$ cat config.mk
export PLATFORM = asap7
export DESIGN_NAME = quokka_reset_sequencer
export DESIGN_NICKNAME = d
export VERILOG_FILES = /design/src/rtl/quokka_reset_pkg.sv /design/src/rtl/quokka_sync_chain.sv /design/src/rtl/quokka_reset_sequencer.sv
export SDC_FILE = /design/constraint.sdc
export NUM_CORES = 1
export LEC_CHECK = 0
export BUFFER_PORTS_ARGS = -buffer_cell BUFx2_ASAP7_75t_R
export CAP_MARGIN = 40
export CORE_ASPECT_RATIO = 1.25
export CORE_UTILIZATION = 44
export CORNER = BC
export DETAILED_ROUTE_END_ITERATION = 10
export GPL_TIMING_DRIVEN = 0
export PLACE_DENSITY = 0.75
export SLEW_MARGIN = 5
export SYNTH_ARGS = -nofsm -noshare
export SYNTH_HDL_FRONTEND = slang
export SYNTH_SLANG_ARGS = --single-unit
export TNS_END_PERCENT = 5
$ cat constraint.sdc
# times in ps, capacitances in fF
create_clock -name Clock -period 330 [get_ports Clock]
set_input_delay 82.5 -clock Clock [delete_from_list [all_inputs] [get_ports Clock]]
set_output_delay 82.5 -clock Clock [all_outputs]
set_load 0.5 [all_outputs]
$ cat src/rtl/quokka_reset_pkg.sv
// -----------------------------------------------------------------------------
// quokka_reset_pkg
//
// Shared types for the Quokka reset sequencer.
//   seqState_t    : sequencer FSM states (ASSERT -> RELEASE -> STARTING -> RUN)
//   resetCause_t  : encoding of the ResetCause status output
//   cntWidth()    : width needed to hold a counter value 0..maxValue (min 1)
// -----------------------------------------------------------------------------
package quokka_reset_pkg;

  typedef enum logic [1:0] {
    ASSERT   = 2'd0,  // all domains held in reset, hold counter running
    RELEASE  = 2'd1,  // domains released one at a time
    STARTING = 2'd2,  // single start-up cycle after the last release
    RUN      = 2'd3   // normal operation, watchdog armed
  } seqState_t;

  typedef enum logic [1:0] {
    CAUSE_POR  = 2'b00,
    CAUSE_EXT  = 2'b01,
    CAUSE_WDT  = 2'b10,
    CAUSE_SOFT = 2'b11
  } resetCause_t;

  function automatic int cntWidth(input int maxValue);
    return (maxValue < 2) ? 1 : $clog2(maxValue + 1);
  endfunction

endpackage

$ cat src/rtl/quokka_sync_chain.sv
// -----------------------------------------------------------------------------
// quokka_sync_chain
//
// DEPTH-flop synchronizer for a single asynchronous level input.
//   Clock    in   sampling clock
//   Reset    in   asynchronous active-high reset, clears the chain
//   AsyncIn  in   asynchronous input
//   SyncOut  out  input delayed by DEPTH clocks, safe to use in Clock domain
// -----------------------------------------------------------------------------
module quokka_sync_chain #(
  parameter int DEPTH = 2
) (
  input  logic Clock,
  input  logic Reset,
  input  logic AsyncIn,
  output logic SyncOut
);

  logic [DEPTH-1:0] chain;

  // NOTE: flops use non-blocking assignments so every stage samples the value
  // its neighbour held before the edge; blocking here would collapse the chain.
  always_ff @(posedge Clock or posedge Reset) begin
    if (Reset) begin
      chain <= '0;
    end else begin
      chain <= {chain[DEPTH-2:0], AsyncIn};
    end
  end

  assign SyncOut = chain[DEPTH-1];

endmodule

$ cat src/rtl/quokka_reset_sequencer.sv
// -----------------------------------------------------------------------------
// quokka_reset_sequencer
//
// Central reset / start-up controller. Collects reset events (synchronized
// external button, watchdog, soft requests), holds every domain in reset for
// HOLD_CYCLES after the last event, then releases the StageReset domains one
// at a time, STAGE_GAP clocks apart, bit 0 first. After the last release the
// board goes through one STARTING cycle and then RUN.
//
// Ports:
//   Clock           in   system clock
//   Reset           in   asynchronous active-high master reset (power-on)
//   ExtResetIn      in   asynchronous external reset button, active-high
//   SoftResetReq    in   [REQUESTERS] synchronous soft reset requests
//   WatchdogEnable  in   lets the watchdog count while in RUN
//   WatchdogKick    in   clears the watchdog counter
//   StageReset      out  [STAGES] per-domain reset, active-high
//   InternalReset   out  OR of StageReset
//   Running         out  high in STARTING and RUN
//   Starting        out  one-cycle pulse on the STARTING cycle
//   Started         out  high in RUN
//   ResetCause      out  [2] source of the last reset (see resetCause_t)
//   Busy            out  high whenever not in RUN
// -----------------------------------------------------------------------------
module quokka_reset_sequencer
  import quokka_reset_pkg::*;
#(
  parameter int HOLD_CYCLES = 16,
  parameter int STAGES      = 3,
  parameter int STAGE_GAP   = 4,
  parameter int SYNC_DEPTH  = 2,
  parameter int REQUESTERS  = 2,
  parameter int WDT_WIDTH   = 16
) (
  input  logic                  Clock,
  input  logic                  Reset,
  input  logic                  ExtResetIn,
  input  logic [REQUESTERS-1:0] SoftResetReq,
  input  logic                  WatchdogEnable,
  input  logic                  WatchdogKick,
  output logic [STAGES-1:0]     StageReset,
  output logic                  InternalReset,
  output logic                  Running,
  output logic                  Starting,
  output logic                  Started,
  output logic [1:0]            ResetCause,
  output logic                  Busy
);

  localparam int HOLD_W = cntWidth(HOLD_CYCLES - 1);
  localparam int GAP_W  = cntWidth(STAGE_GAP - 1);
  localparam int IDX_W  = cntWidth(STAGES - 1);

  localparam logic [HOLD_W-1:0] HOLD_LOAD = HOLD_W'(HOLD_CYCLES - 1);
  localparam logic [GAP_W-1:0]  GAP_LOAD  = GAP_W'(STAGE_GAP - 1);
  localparam logic [IDX_W-1:0]  LAST_IDX  = IDX_W'(STAGES - 1);

  // ---------------------------------------------------------------------------
  // State
  // ---------------------------------------------------------------------------
  seqState_t            state, stateNext;
  logic [HOLD_W-1:0]    holdCnt, holdCntNext;
  logic [GAP_W-1:0]     gapCnt, gapCntNext;
  logic [IDX_W-1:0]     stageIdx, stageIdxNext;
  logic [STAGES-1:0]    stageRst, stageRstNext;
  resetCause_t          cause, causeNext;
  logic [WDT_WIDTH-1:0] wdtCnt;

  logic runningQ, startingQ, startedQ, busyQ;
  logic runningNext, startingNext, startedNext, busyNext;

  // ---------------------------------------------------------------------------
  // Reset events
  // ---------------------------------------------------------------------------
  logic        extEvt, wdtEvt, softEvt, anyEvt;
  resetCause_t evtCause;

  quokka_sync_chain #(
    .DEPTH (SYNC_DEPTH)
  ) u_extSync (
    .Clock   (Clock),
    .Reset   (Reset),
    .AsyncIn (ExtResetIn),
    .SyncOut (extEvt)
  );

  // A kick in the same cycle as terminal count rescues the board.
  assign wdtEvt  = (state == RUN) && (&wdtCnt) && !WatchdogKick;
  assign softEvt = |SoftResetReq;
  assign anyEvt  = extEvt || wdtEvt || softEvt;

  // Priority when several sources fire together: ext > wdt > soft.
  always_comb begin
    evtCause = CAUSE_SOFT;
    if (extEvt) begin
      evtCause = CAUSE_EXT;
    end else if (wdtEvt) begin
      evtCause = CAUSE_WDT;
    end
  end

  // ---------------------------------------------------------------------------
  // Watchdog: counts only while staying in RUN with the enable set.
  // ---------------------------------------------------------------------------
  always_ff @(posedge Clock or posedge Reset) begin
    if (Reset) begin
      wdtCnt <= '0;
    end else if (state != RUN || stateNext != RUN || WatchdogKick) begin
      wdtCnt <= '0;
    end else if (WatchdogEnable) begin
      wdtCnt <= wdtCnt + WDT_WIDTH'(1);
    end
  end

  // ---------------------------------------------------------------------------
  // FSM process 1: state register (plus registered outputs)
  // ---------------------------------------------------------------------------
  always_ff @(posedge Clock or posedge Reset) begin
    if (Reset) begin
      state     <= ASSERT;
      holdCnt   <= HOLD_LOAD;
      gapCnt    <= GAP_LOAD;
      stageIdx  <= '0;
      stageRst  <= '1;
      cause     <= CAUSE_POR;
      runningQ  <= 1'b0;
      startingQ <= 1'b0;
      startedQ  <= 1'b0;
      busyQ     <= 1'b1;
    end else begin
      state     <= stateNext;
      holdCnt   <= holdCntNext;
      gapCnt    <= gapCntNext;
      stageIdx  <= stageIdxNext;
      stageRst  <= stageRstNext;
      cause     <= causeNext;
      runningQ  <= runningNext;
      startingQ <= startingNext;
      startedQ  <= startedNext;
      busyQ     <= busyNext;
    end
  end

  // ---------------------------------------------------------------------------
  // FSM process 2: next-state logic. Any event overrides whatever release or
  // transition would otherwise happen on this edge.
  // ---------------------------------------------------------------------------
  always_comb begin
    // NOTE: every signal gets a hold-value default before the branches, so no
    // path leaves one unassigned and no latch is inferred.
    stateNext    = state;
    holdCntNext  = holdCnt;
    gapCntNext   = gapCnt;
    stageIdxNext = stageIdx;
    stageRstNext = stageRst;
    causeNext    = cause;

    if (anyEvt) begin
      stateNext    = ASSERT;
      holdCntNext  = HOLD_LOAD;
      stageRstNext = '1;
      causeNext    = evtCause;
    end else begin
      unique case (state)
        ASSERT: begin
          if (holdCnt == '0) begin
            stageRstNext[0] = 1'b0;
            gapCntNext      = GAP_LOAD;
            stageIdxNext    = IDX_W'(1);
            stateNext       = (STAGES == 1) ? STARTING : RELEASE;
          end else begin
            holdCntNext = holdCnt - HOLD_W'(1);
          end
        end

        RELEASE: begin
          if (gapCnt == '0) begin
            stageRstNext[stageIdx] = 1'b0;
            stageIdxNext           = stageIdx + IDX_W'(1);
            gapCntNext             = GAP_LOAD;
            if (stageIdx == LAST_IDX) begin
              stateNext = STARTING;
            end
          end else begin
            gapCntNext = gapCnt - GAP_W'(1);
          end
        end

        STARTING: stateNext = RUN;

        RUN: stateNext = RUN;

        default: stateNext = ASSERT;
      endcase
    end
  end

  // ---------------------------------------------------------------------------
  // FSM process 3: output decode from the next state, registered above so the
  // status outputs change on the same edge as the state.
  // ---------------------------------------------------------------------------
  always_comb begin
    runningNext  = (stateNext == STARTING) || (stateNext == RUN);
    startingNext = (stateNext == STARTING);
    startedNext  = (stateNext == RUN);
    busyNext     = (stateNext != RUN);
  end

  assign StageReset    = stageRst;
  assign InternalReset = |stageRst;
  assign Running       = runningQ;
  assign Starting      = startingQ;
  assign Started       = startedQ;
  assign ResetCause    = cause;
  assign Busy          = busyQ;

endmodule
==> run summary, run 1 <==
simple-gate share of the synthesized area: 24.67%
Slew Limit Headroom: 74.65%
final setup violation count: 0
setup total negative slack: 0 ps
vias per inst: 5.973
Buffers on Ports: 16
Power Density: 7822 nW/um2
CP delay by family, top: flip-flops
Placed Cells: 286
Design Area, Final: 32.81 um2
root buffer cell: BUFx2
Hold Startpoint: u_extSync.chain[0]
worst-margin pin slew: 81.11 ps
Buf/Inv on CP: 2
worst-path maximum fanout: 8
ys flop type: DFFASRHQNx1
period utilization: 65.31%
Die Y: 10.74 um
Inserted Clock Buffers: 5
Diodes inserted: 0
VDD IR max: 1953 uV
Highest Clock Rate: 4640 MHz
fillers: 336
I/O Pins: 17
DRC: 0
CP arrival: 133 ps
min Tclk post-route: 215.5 ps
Core ar.: 59.72 um2
routed vias: 1756
worst path cell trace: INVx1, BUFx2
drt wl/cell: 1.439 um
Setup Fix Bufs, Post-CTS: 0
Worst path slowest cell: DFFASRHQNx1
clk slew on worst S/H paths: 24 ps
Crit Path Class: reg2out
largest family of logic cells by synthesized area: simple AND/OR/NAND/NOR gates
worst r2r dst: holdCnt[1]
Worst path max stage delay: 48 ps
startpoint types: flop
xor/xnor share of the synthesized area: 3.579%
drt first-iter violations: 31
Critical Path Sink Type: output pin
Mapped Cells: 169
Die W: 8.991 um
depth of the CTS H-tree: 2
number of clock sinks: 36
synth warn: 1
clk buf depth: 2
Total Routing Usage GR: 5.777%
WP depth: 2
worst clock skew: 3.875 ps
Slew Limit Fails: 0
hold buffer count at CTS: 0
status: completed
Worst Reg-to-Reg Cells: 5
Mapped Area: 26.89 um2
share of layout cells above drive strength 1: 30.87%
nets: 236
Tot Pwr: 256.6 uW
beginning of the critical path: Running
Critical Path End: Running
Adder-Cell Fraction of Synth Area: 0%
CP required: 248 ps
Hold Vio Cnt, Final: 0
P&R area growth vs syn: 22.02%
DRT antenna net count: 0
leakage power: 0.01652 uW
count of different cell masters after synthesis: 32
setup slack, reg-to-reg: 117 ps
HPWL Detailed: 329.6 um
Starting Density: 45.02%
Yosys reg bits: 36
first-pass detailed-route iteration total: 4
Worst R2R Start: wdtCnt[4]
compound-gate portion of the synthesized area: 15.02%
die area: 96.55 um2
vias in the first global route: 1662
Hold Crit Class: reg2reg
Resize count post-CTS: 0
row cnt: 32
Max Cap Viol: 0
RSZ-0062 raised after global routing: no
Remaining Overflow, GRT: 0
post-route insts no fill: 294
Post-DP Area: 31.80 um2
asr flop ratio synth: 100.0%
pin count of the biggest net entering global routing: 15
Hold Slack: 31.62 ps
first-pass GRT wire length: 718 um
worst skew pair latency: 39 ps
Avg Synthesized Cell Area: 0.1591 um2
routability congestion estimate: 0.4956
routed wire length: 423 um
sequential-to-total area share from yosys stat: 50.76%
CTS tree: built
synthesized netlist by cell type (2+ instances only):
cell	instances	area, um2
OA211x2	6	0.6998
NAND2x1	8	0.6998
OR4x2	4	0.4666
NOR2x1	3	0.2624
OR3x1	8	0.6998
DFFASRHQNx1	36	13.65
OA21x2	5	0.5103
XOR2x2	4	0.6415
BUFx2	2	0.1458
AND2x4	5	0.7290
AND2x2	7	0.6124
AND4x1	3	0.3062
OR2x2	2	0.1750
BUFx6f	2	0.2916
XNOR2x2	2	0.3208
OR4x1	6	0.6124
INVx1	19	0.8311
AND5x1	3	0.3499
OR5x1	2	0.2333
AND3x1	12	1.050
OAI21x1	18	2.100
BUFx3	2	0.1750
worst min-delay path by stage:
stage	endpoint	depth (start not counted)
2_1_floorplan	u_extSync.chain[1]	1
3_3_place_gp	u_extSync.chain[1]	1
3_5_place_dp	u_extSync.chain[1]	1
4_1_cts	u_extSync.chain[1]	1
5_1_grt	u_extSync.chain[1]	1
6_report	u_extSync.chain[1]	1
sequential cells by signal, indices dropped and copies added, names as in the netlist:
name / flops
wdtCnt: 16
holdCnt: 4
StageReset: 3
ResetCause: 2
gapCnt: 2
stageIdx: 2
u_extSync.chain: 2
Busy: 1
Running: 1
Started: 1
Starting: 1
state: 1
worst register-to-register path, delay by kind of cell (launching register included):
family                 cells  stage delay [ps]
DFF                        1               60
and+or+nand+nor            3              101
buffers and inverters      1               18
AOI/OAI and AO/OA          1               23
power breakdown:
part / total, uW / internal, uW / switching (uW)
clock: 130 / 74.8 / 55.1
combinational: 16.6 / 5.27 / 11.3
sequential: 110 / 109 / 0.860
total: 257 / 189 / 67.2
metrics by stage:
step	setup slack, ps	util, %
floorplan	128.8	-
global placement	105.3	52.66
detailed placement	108.6	53.25
CTS	112.1	54.93
global route	108.3	54.93
finish	114.5	54.93
placed cells by master, fill, tap and decap left out, types with 6 or more instances in the layout:
cell,count
AND3x1,12
INVx1,19
NAND2x1,8
OR3x1,8
OAI21x1,18
TIEHIx1,36
OR4x1,6
BUFx2,23
AND2x2,7
DFFASRHQNx1,36
OA211x2,6
metal layers:
| layer | GRT usage (%) | up-vias | wire length (um) |
|---|---|---|---|
| M1 | - | 669 | - |
| M2 | 10.78 | 1018 | 143 |
| M3 | 13.46 | 51 | 247 |
| M4 | 1.530 | 18 | 16 |
| M5 | 2.039 | 0 | 17 |
| M6 | 0 | 0 | 0 |
| M7 | 0 | - | 0 |
cell families (layout without fill, tap and decap cells):
family | Yosys count | in the layout
other | 1 | 36
DFF | 36 | 36
and+or+nand+nor | 66 | 66
AOI/OAI and AO/OA | 34 | 34
xor gates and xnor gates | 6 | 6
buffers and inverters | 26 | 52
layout make-up:
cell class	count	area [um2]	area share, %
tie	36	1.575	4.800
buffer	7	0.7290	2.222
inverter	19	0.8311	2.533
multi-input combinational	106	11.63	35.47
tap	64	1.866	5.689
sequential	36	13.65	41.60
clock buffer	8	1.006	3.067
timing repair buffer	18	1.516	4.622
Power figures use the tool's default switching activity.
==> run 2: changes to the inputs <==
- clock period: 330 -> 200 ps (I/O delays scaled with it)
==> run 2 against run 1 <==
Effect of this change:
- clock power grew 65%
- count of clock-buffer cells in the layout is the same
- utilization grew 2.0 points
- highest routed layer unchanged
- first-iteration DRC count shrank 19%
- final area grew 3.6%
- sequential share of layout area shrank 1.4 points
- global-route usage grew 0.069 points
- critical endpoint is now holdCnt[1]
- routed wire length grew 3.1%
- clock skew grew 0.082 ps
==> run summary, run 2 (synthesis gave the netlist of run 1 again) <==
status: completed
Critical Path Sink Type: flop
routability congestion estimate: 0.4956
fillers: 337
Remaining Overflow, GRT: 0
root buffer cell: BUFx2
Starting Density: 45.02%
Power Density: 12470 nW/um2
drt wl/cell: 1.420 um
first-pass detailed-route iteration total: 2
Placed Cells: 286
DRT antenna net count: 0
depth of the CTS H-tree: 2
HPWL Detailed: 329.6 um
worst-path maximum fanout: 10
Diodes inserted: 0
RSZ-0062 raised after global routing: no
CP arrival: 223 ps
DRC: 0
most frequent cells in the layout: DFFASRHQNx1 (36), TIEHIx1 (36), BUFx2 (23), INVx1 (19), OAI21x1 (18)
number of clock sinks: 36
Hold Vio Cnt, Final: 0
Buffers on Ports: 16
routed vias: 1829
period utilization: 98.81%
final core utilization: 56.88%
CP delay by family, top: simple AND/OR/NAND/NOR gates
min Tclk post-route: 197.6 ps
first-pass GRT wire length: 729 um
Die W: 8.991 um
Buf/Inv on CP: 1
vias per inst: 5.958
nets: 249
die area: 96.55 um2
I/O Pins: 17
worst-margin pin slew: 80.89 ps
drt first-iter violations: 25
Inserted Clock Buffers: 5
Top reg by flops: wdtCnt
clk slew on worst S/H paths: 26 ps
Max Cap Viol: 0
pin count of the biggest net entering global routing: 15
Slew Limit Headroom: 74.72%
P&R area growth vs syn: 26.35%
Largest register FFs: 16
Crit Path Class: reg2reg
clk buf depth: 2
CP required: 226 ps
Slew Limit Fails: 0
worst path cell trace: OR4x2, OR4x2, OA21x2, BUFx6f, NAND2x1
vias in the first global route: 1698
row cnt: 32
final setup violation count: 0
Die Y: 10.74 um
VDD IR max: 3221 uV
leakage power: 0.01866 uW
Hold Crit Class: in2reg
Worst path slowest cell: DFFASRHQNx1
CTS tree: built
post-route insts no fill: 307
share of layout cells above drive strength 1: 34.57%
worst skew pair latency: 39 ps
setup total negative slack: 0 ps
Core ar.: 59.72 um2
Highest Clock Rate: 5060 MHz
startpoint types: flop
worst clock skew: 3.957 ps
most used cell, CP: OR4x2
routed wire length: 436 um
Total Routing Usage GR: 5.846%
Worst path max stage delay: 50 ps
## run 2: per-layer routing
layer | vias up | routed length (um) | GRT usage (%)
M1 | 695 | - | -
M2 | 1054 | 144 | 10.70
M3 | 62 | 257 | 13.83
M4 | 18 | 17 | 1.530
M5 | 0 | 17 | 2.039
M6 | 0 | 0 | 0
M7 | - | 0 | 0
## run 2: worst reg2reg max path, delay by kind of cell, from the launching register on
kind	cells	stage delay, ps
AND/OR/NAND/NOR	3	95
AO/OA/AOI/OAI	1	22
flip-flops	1	50
buffers and inverters	1	18
## run 2: repair_timing
item / 4_1_cts / 5_1_grt
setup endpoints to repair: 26 / 22
resized for setup: 0 / 1
setup buffers: 5 / 8
hold buffers: 0 / 0
pin swaps: 3 / 1
## run 2: report_power, final
part / switching [uW] / internal, uW
combinational: 18.7 / 8.70
clock: 91.1 / 123
sequential: 1.43 / 180
## run 2: final timing paths
path | start | to | slack, ps | depth (start not counted)
max in group asynchronous | Reset | wdtCnt[12] | 97 | 4
min in group asynchronous | Reset | u_extSync.chain[0] | 24 | 2
worst max-delay path | wdtCnt[6] | holdCnt[1] | 2 | 5
worst max register to register | wdtCnt[6] | holdCnt[1] | 2 | 5
worst min register to register | u_extSync.chain[0] | u_extSync.chain[1] | 32 | 1
worst min-delay path | ExtResetIn | u_extSync.chain[0] | 8 | 1
## run 2: through the flow
step | setup slack (ps) | power [uW] | instance area, um2 | hold slack [ps]
finish | 2.377 | 423.7 | 33.97 | 8.202
global route | 0.3672 | 434.6 | 33.97 | 6.265
CTS | -0.1328 | 425.0 | 33.24 | 8.110
detailed placement | -8.956 | 215.2 | 31.80 | 31.54
global placement | -9.441 | 212.4 | 31.45 | 31.03
floorplan | 3.628 | 207.0 | 28.42 | 30.83
## run 2: layout make-up
cell class	count	area (um2)	area share, %
Buffer	7	0.7582	2.232
Clock buffer	8	1.006	2.961
Inverter	19	0.8311	2.446
Multi-Input combinational cell	106	11.63	34.25
Sequential cell	36	13.65	40.17
Tap cell	64	1.866	5.494
Tie cell	36	1.575	4.635
Timing Repair Buffer	31	2.654	7.811
==> run 3: changes to the inputs <==
- BUFFER_PORTS_ARGS: -buffer_cell BUFx2_ASAP7_75t_R -> unset
- DONT_BUFFER_PORTS: unset -> 1
- PLACE_DENSITY: 0.75 -> 0.72
==> run 3 against run 2 <==
Effect of this change:
- routed wire length shrank 2.5%
- combinational power shrank 4%
- first-iteration DRC count grew 110%
- clock power shrank 28%
- count of clock-buffer cells in the layout is the same
- setup slack gained 3.9 ps
- register-to-register slack gained 4 ps
- total power shrank 15%
- sequential share of layout area grew 1.2 points
- critical path type unchanged
==> run summary, run 3 (synthesis gave the netlist of run 1 again) <==
status: completed
share of layout cells above drive strength 1: 31.17%
post-route insts no fill: 295
Buf/Inv on CP: 3
CP arrival: 219 ps
worst setup margin: 6.283 ps
Remaining Overflow, GRT: 0
first-pass GRT wire length: 731 um
clk buf depth: 2
P&R area growth vs syn: 22.67%
worst-margin pin slew: 45.58 ps
min Tclk post-route: 193.7 ps
I/O Pins: 17
beginning of the critical path: wdtCnt[3]
routed wire length: 425 um
first-pass detailed-route iteration total: 2
M4 WL: 21 um
worst clock skew: 3.401 ps
DRT antenna net count: 0
Die W: 8.991 um
fillers: 327
depth of the CTS H-tree: 2
Highest Clock Rate: 5162 MHz
RSZ-0062 raised after global routing: no
vias per inst: 5.827
most frequent cells in the layout: DFFASRHQNx1 (36), TIEHIx1 (36), INVx1 (19), OAI21x1 (18), BUFx3 (17)
Hold Crit Class: in2async
Core ar.: 59.72 um2
die area: 96.55 um2
CP required: 225 ps
Max Cap Viol: 0
final core utilization: 55.22%
final setup violation count: 0
CTS tree: built
WL M3: 245 um
Worst path max stage delay: 47 ps
Critical Path Sink Type: flop
Hold Vio Cnt, Final: 0
Slew Limit Fails: 0
WL M2: 140 um
VDD IR max: 3250 uV
nets: 237
Starting Density: 45.02%
routed vias: 1719
row cnt: 32
Total Routing Usage GR: 5.957%
Hold Slack: 7.848 ps
drt wl/cell: 1.441 um
root buffer cell: BUFx2
DRC: 0
Crit Path Class: reg2reg
Largest register FFs: 16
period utilization: 96.86%
number of clock sinks: 36
Slew Limit Headroom: 85.75%
worst skew pair latency: 38 ps
Top reg by flops: wdtCnt
routability congestion estimate: 0.5076
worst-path maximum fanout: 10
Worst R2R Start: wdtCnt[3]
Power Density: 10970 nW/um2
vias in the first global route: 1664
drt first-iter violations: 53
worst path cell trace: OR4x1, BUFx3, OR2x2, BUFx3, BUFx6f, OAI21x1, AND3x1
clk slew on worst S/H paths: 24 ps
leakage power: 0.01775 uW
CP delay by family, top: simple AND/OR/NAND/NOR gates
Placed Cells: 270
HPWL Detailed: 319.8 um
startpoint types: flop
most used cell, CP: BUFx3
Worst path slowest cell: DFFASRHQNx1
Buffers on Ports: 0
setup total negative slack: 0 ps
Inserted Clock Buffers: 5
Diodes inserted: 0
pin count of the biggest net entering global routing: 21
dpl ws: -9.222 ps
Die Y: 10.74 um
==> run 3: cell types whose count changed in the layout (fill, tap and decap cells not counted), sizes merged <==
cell / change
BUF: -12
==> run 3: metrics by stage <==
stage	cell area, um2	power (uW)
floorplan	28.42	207.0
global placement	30.28	208.8
detailed placement	30.81	213.2
CTS	31.99	365.0
global route	32.98	375.0
finish	32.98	361.8
==> run 3: worst paths after layout <==
kind	endpoint	slack [ps]	cells past startpoint
worst max-delay path	wdtCnt[15]	6	7
min in group Clock	u_extSync.chain[0]	8	1
worst max register to register	wdtCnt[15]	6	7
worst min-delay path	u_extSync.chain[0]	8	2
worst min register to register	u_extSync.chain[1]	32	1
max in group asynchronous	Busy	126	4
==> run 3: power by group <==
group          leakage, uW  internal, uW  switching [uW]
sequential         0.00400           180            1.45
clock             0.000457          68.7            85.0
combinational       0.0133          8.13            18.1
==> run 3: routing by layer <==
| metal | part of all wire [%] | global-route usage [%] | vias up |
|---|---|---|---|
| M7 | 0 | 0 | - |
| M6 | 0 | 0 | 0 |
| M5 | 4.2 | 2.311 | 0 |
| M4 | 4.9 | 1.968 | 19 |
| M3 | 58 | 13.50 | 59 |
| M2 | 33 | 11.06 | 970 |
| M1 | - | - | 671 |
==> run 3: final cells by class <==
| class | count | area, um2 | share of cell area [%] |
|---|---|---|---|
| Sequential cell | 36 | 13.65 | 41.38 |
| Tie cell | 36 | 1.575 | 4.775 |
| Multi-Input combinational cell | 106 | 11.63 | 35.28 |
| Timing Repair Buffer | 19 | 1.983 | 6.012 |
| Inverter | 19 | 0.8311 | 2.520 |
| Buffer | 7 | 0.7582 | 2.299 |
| Tap cell | 64 | 1.866 | 5.659 |
| Clock buffer | 8 | 0.6853 | 2.078 |
==> run 3: timing repair <==
item,CTS,global route
gates resized for setup,0,1
pin swaps,2,2
endpoints found under the hold margin,2,0
hold buffers,2,0
setup endpoints to repair,26,25
setup buffers,4,11
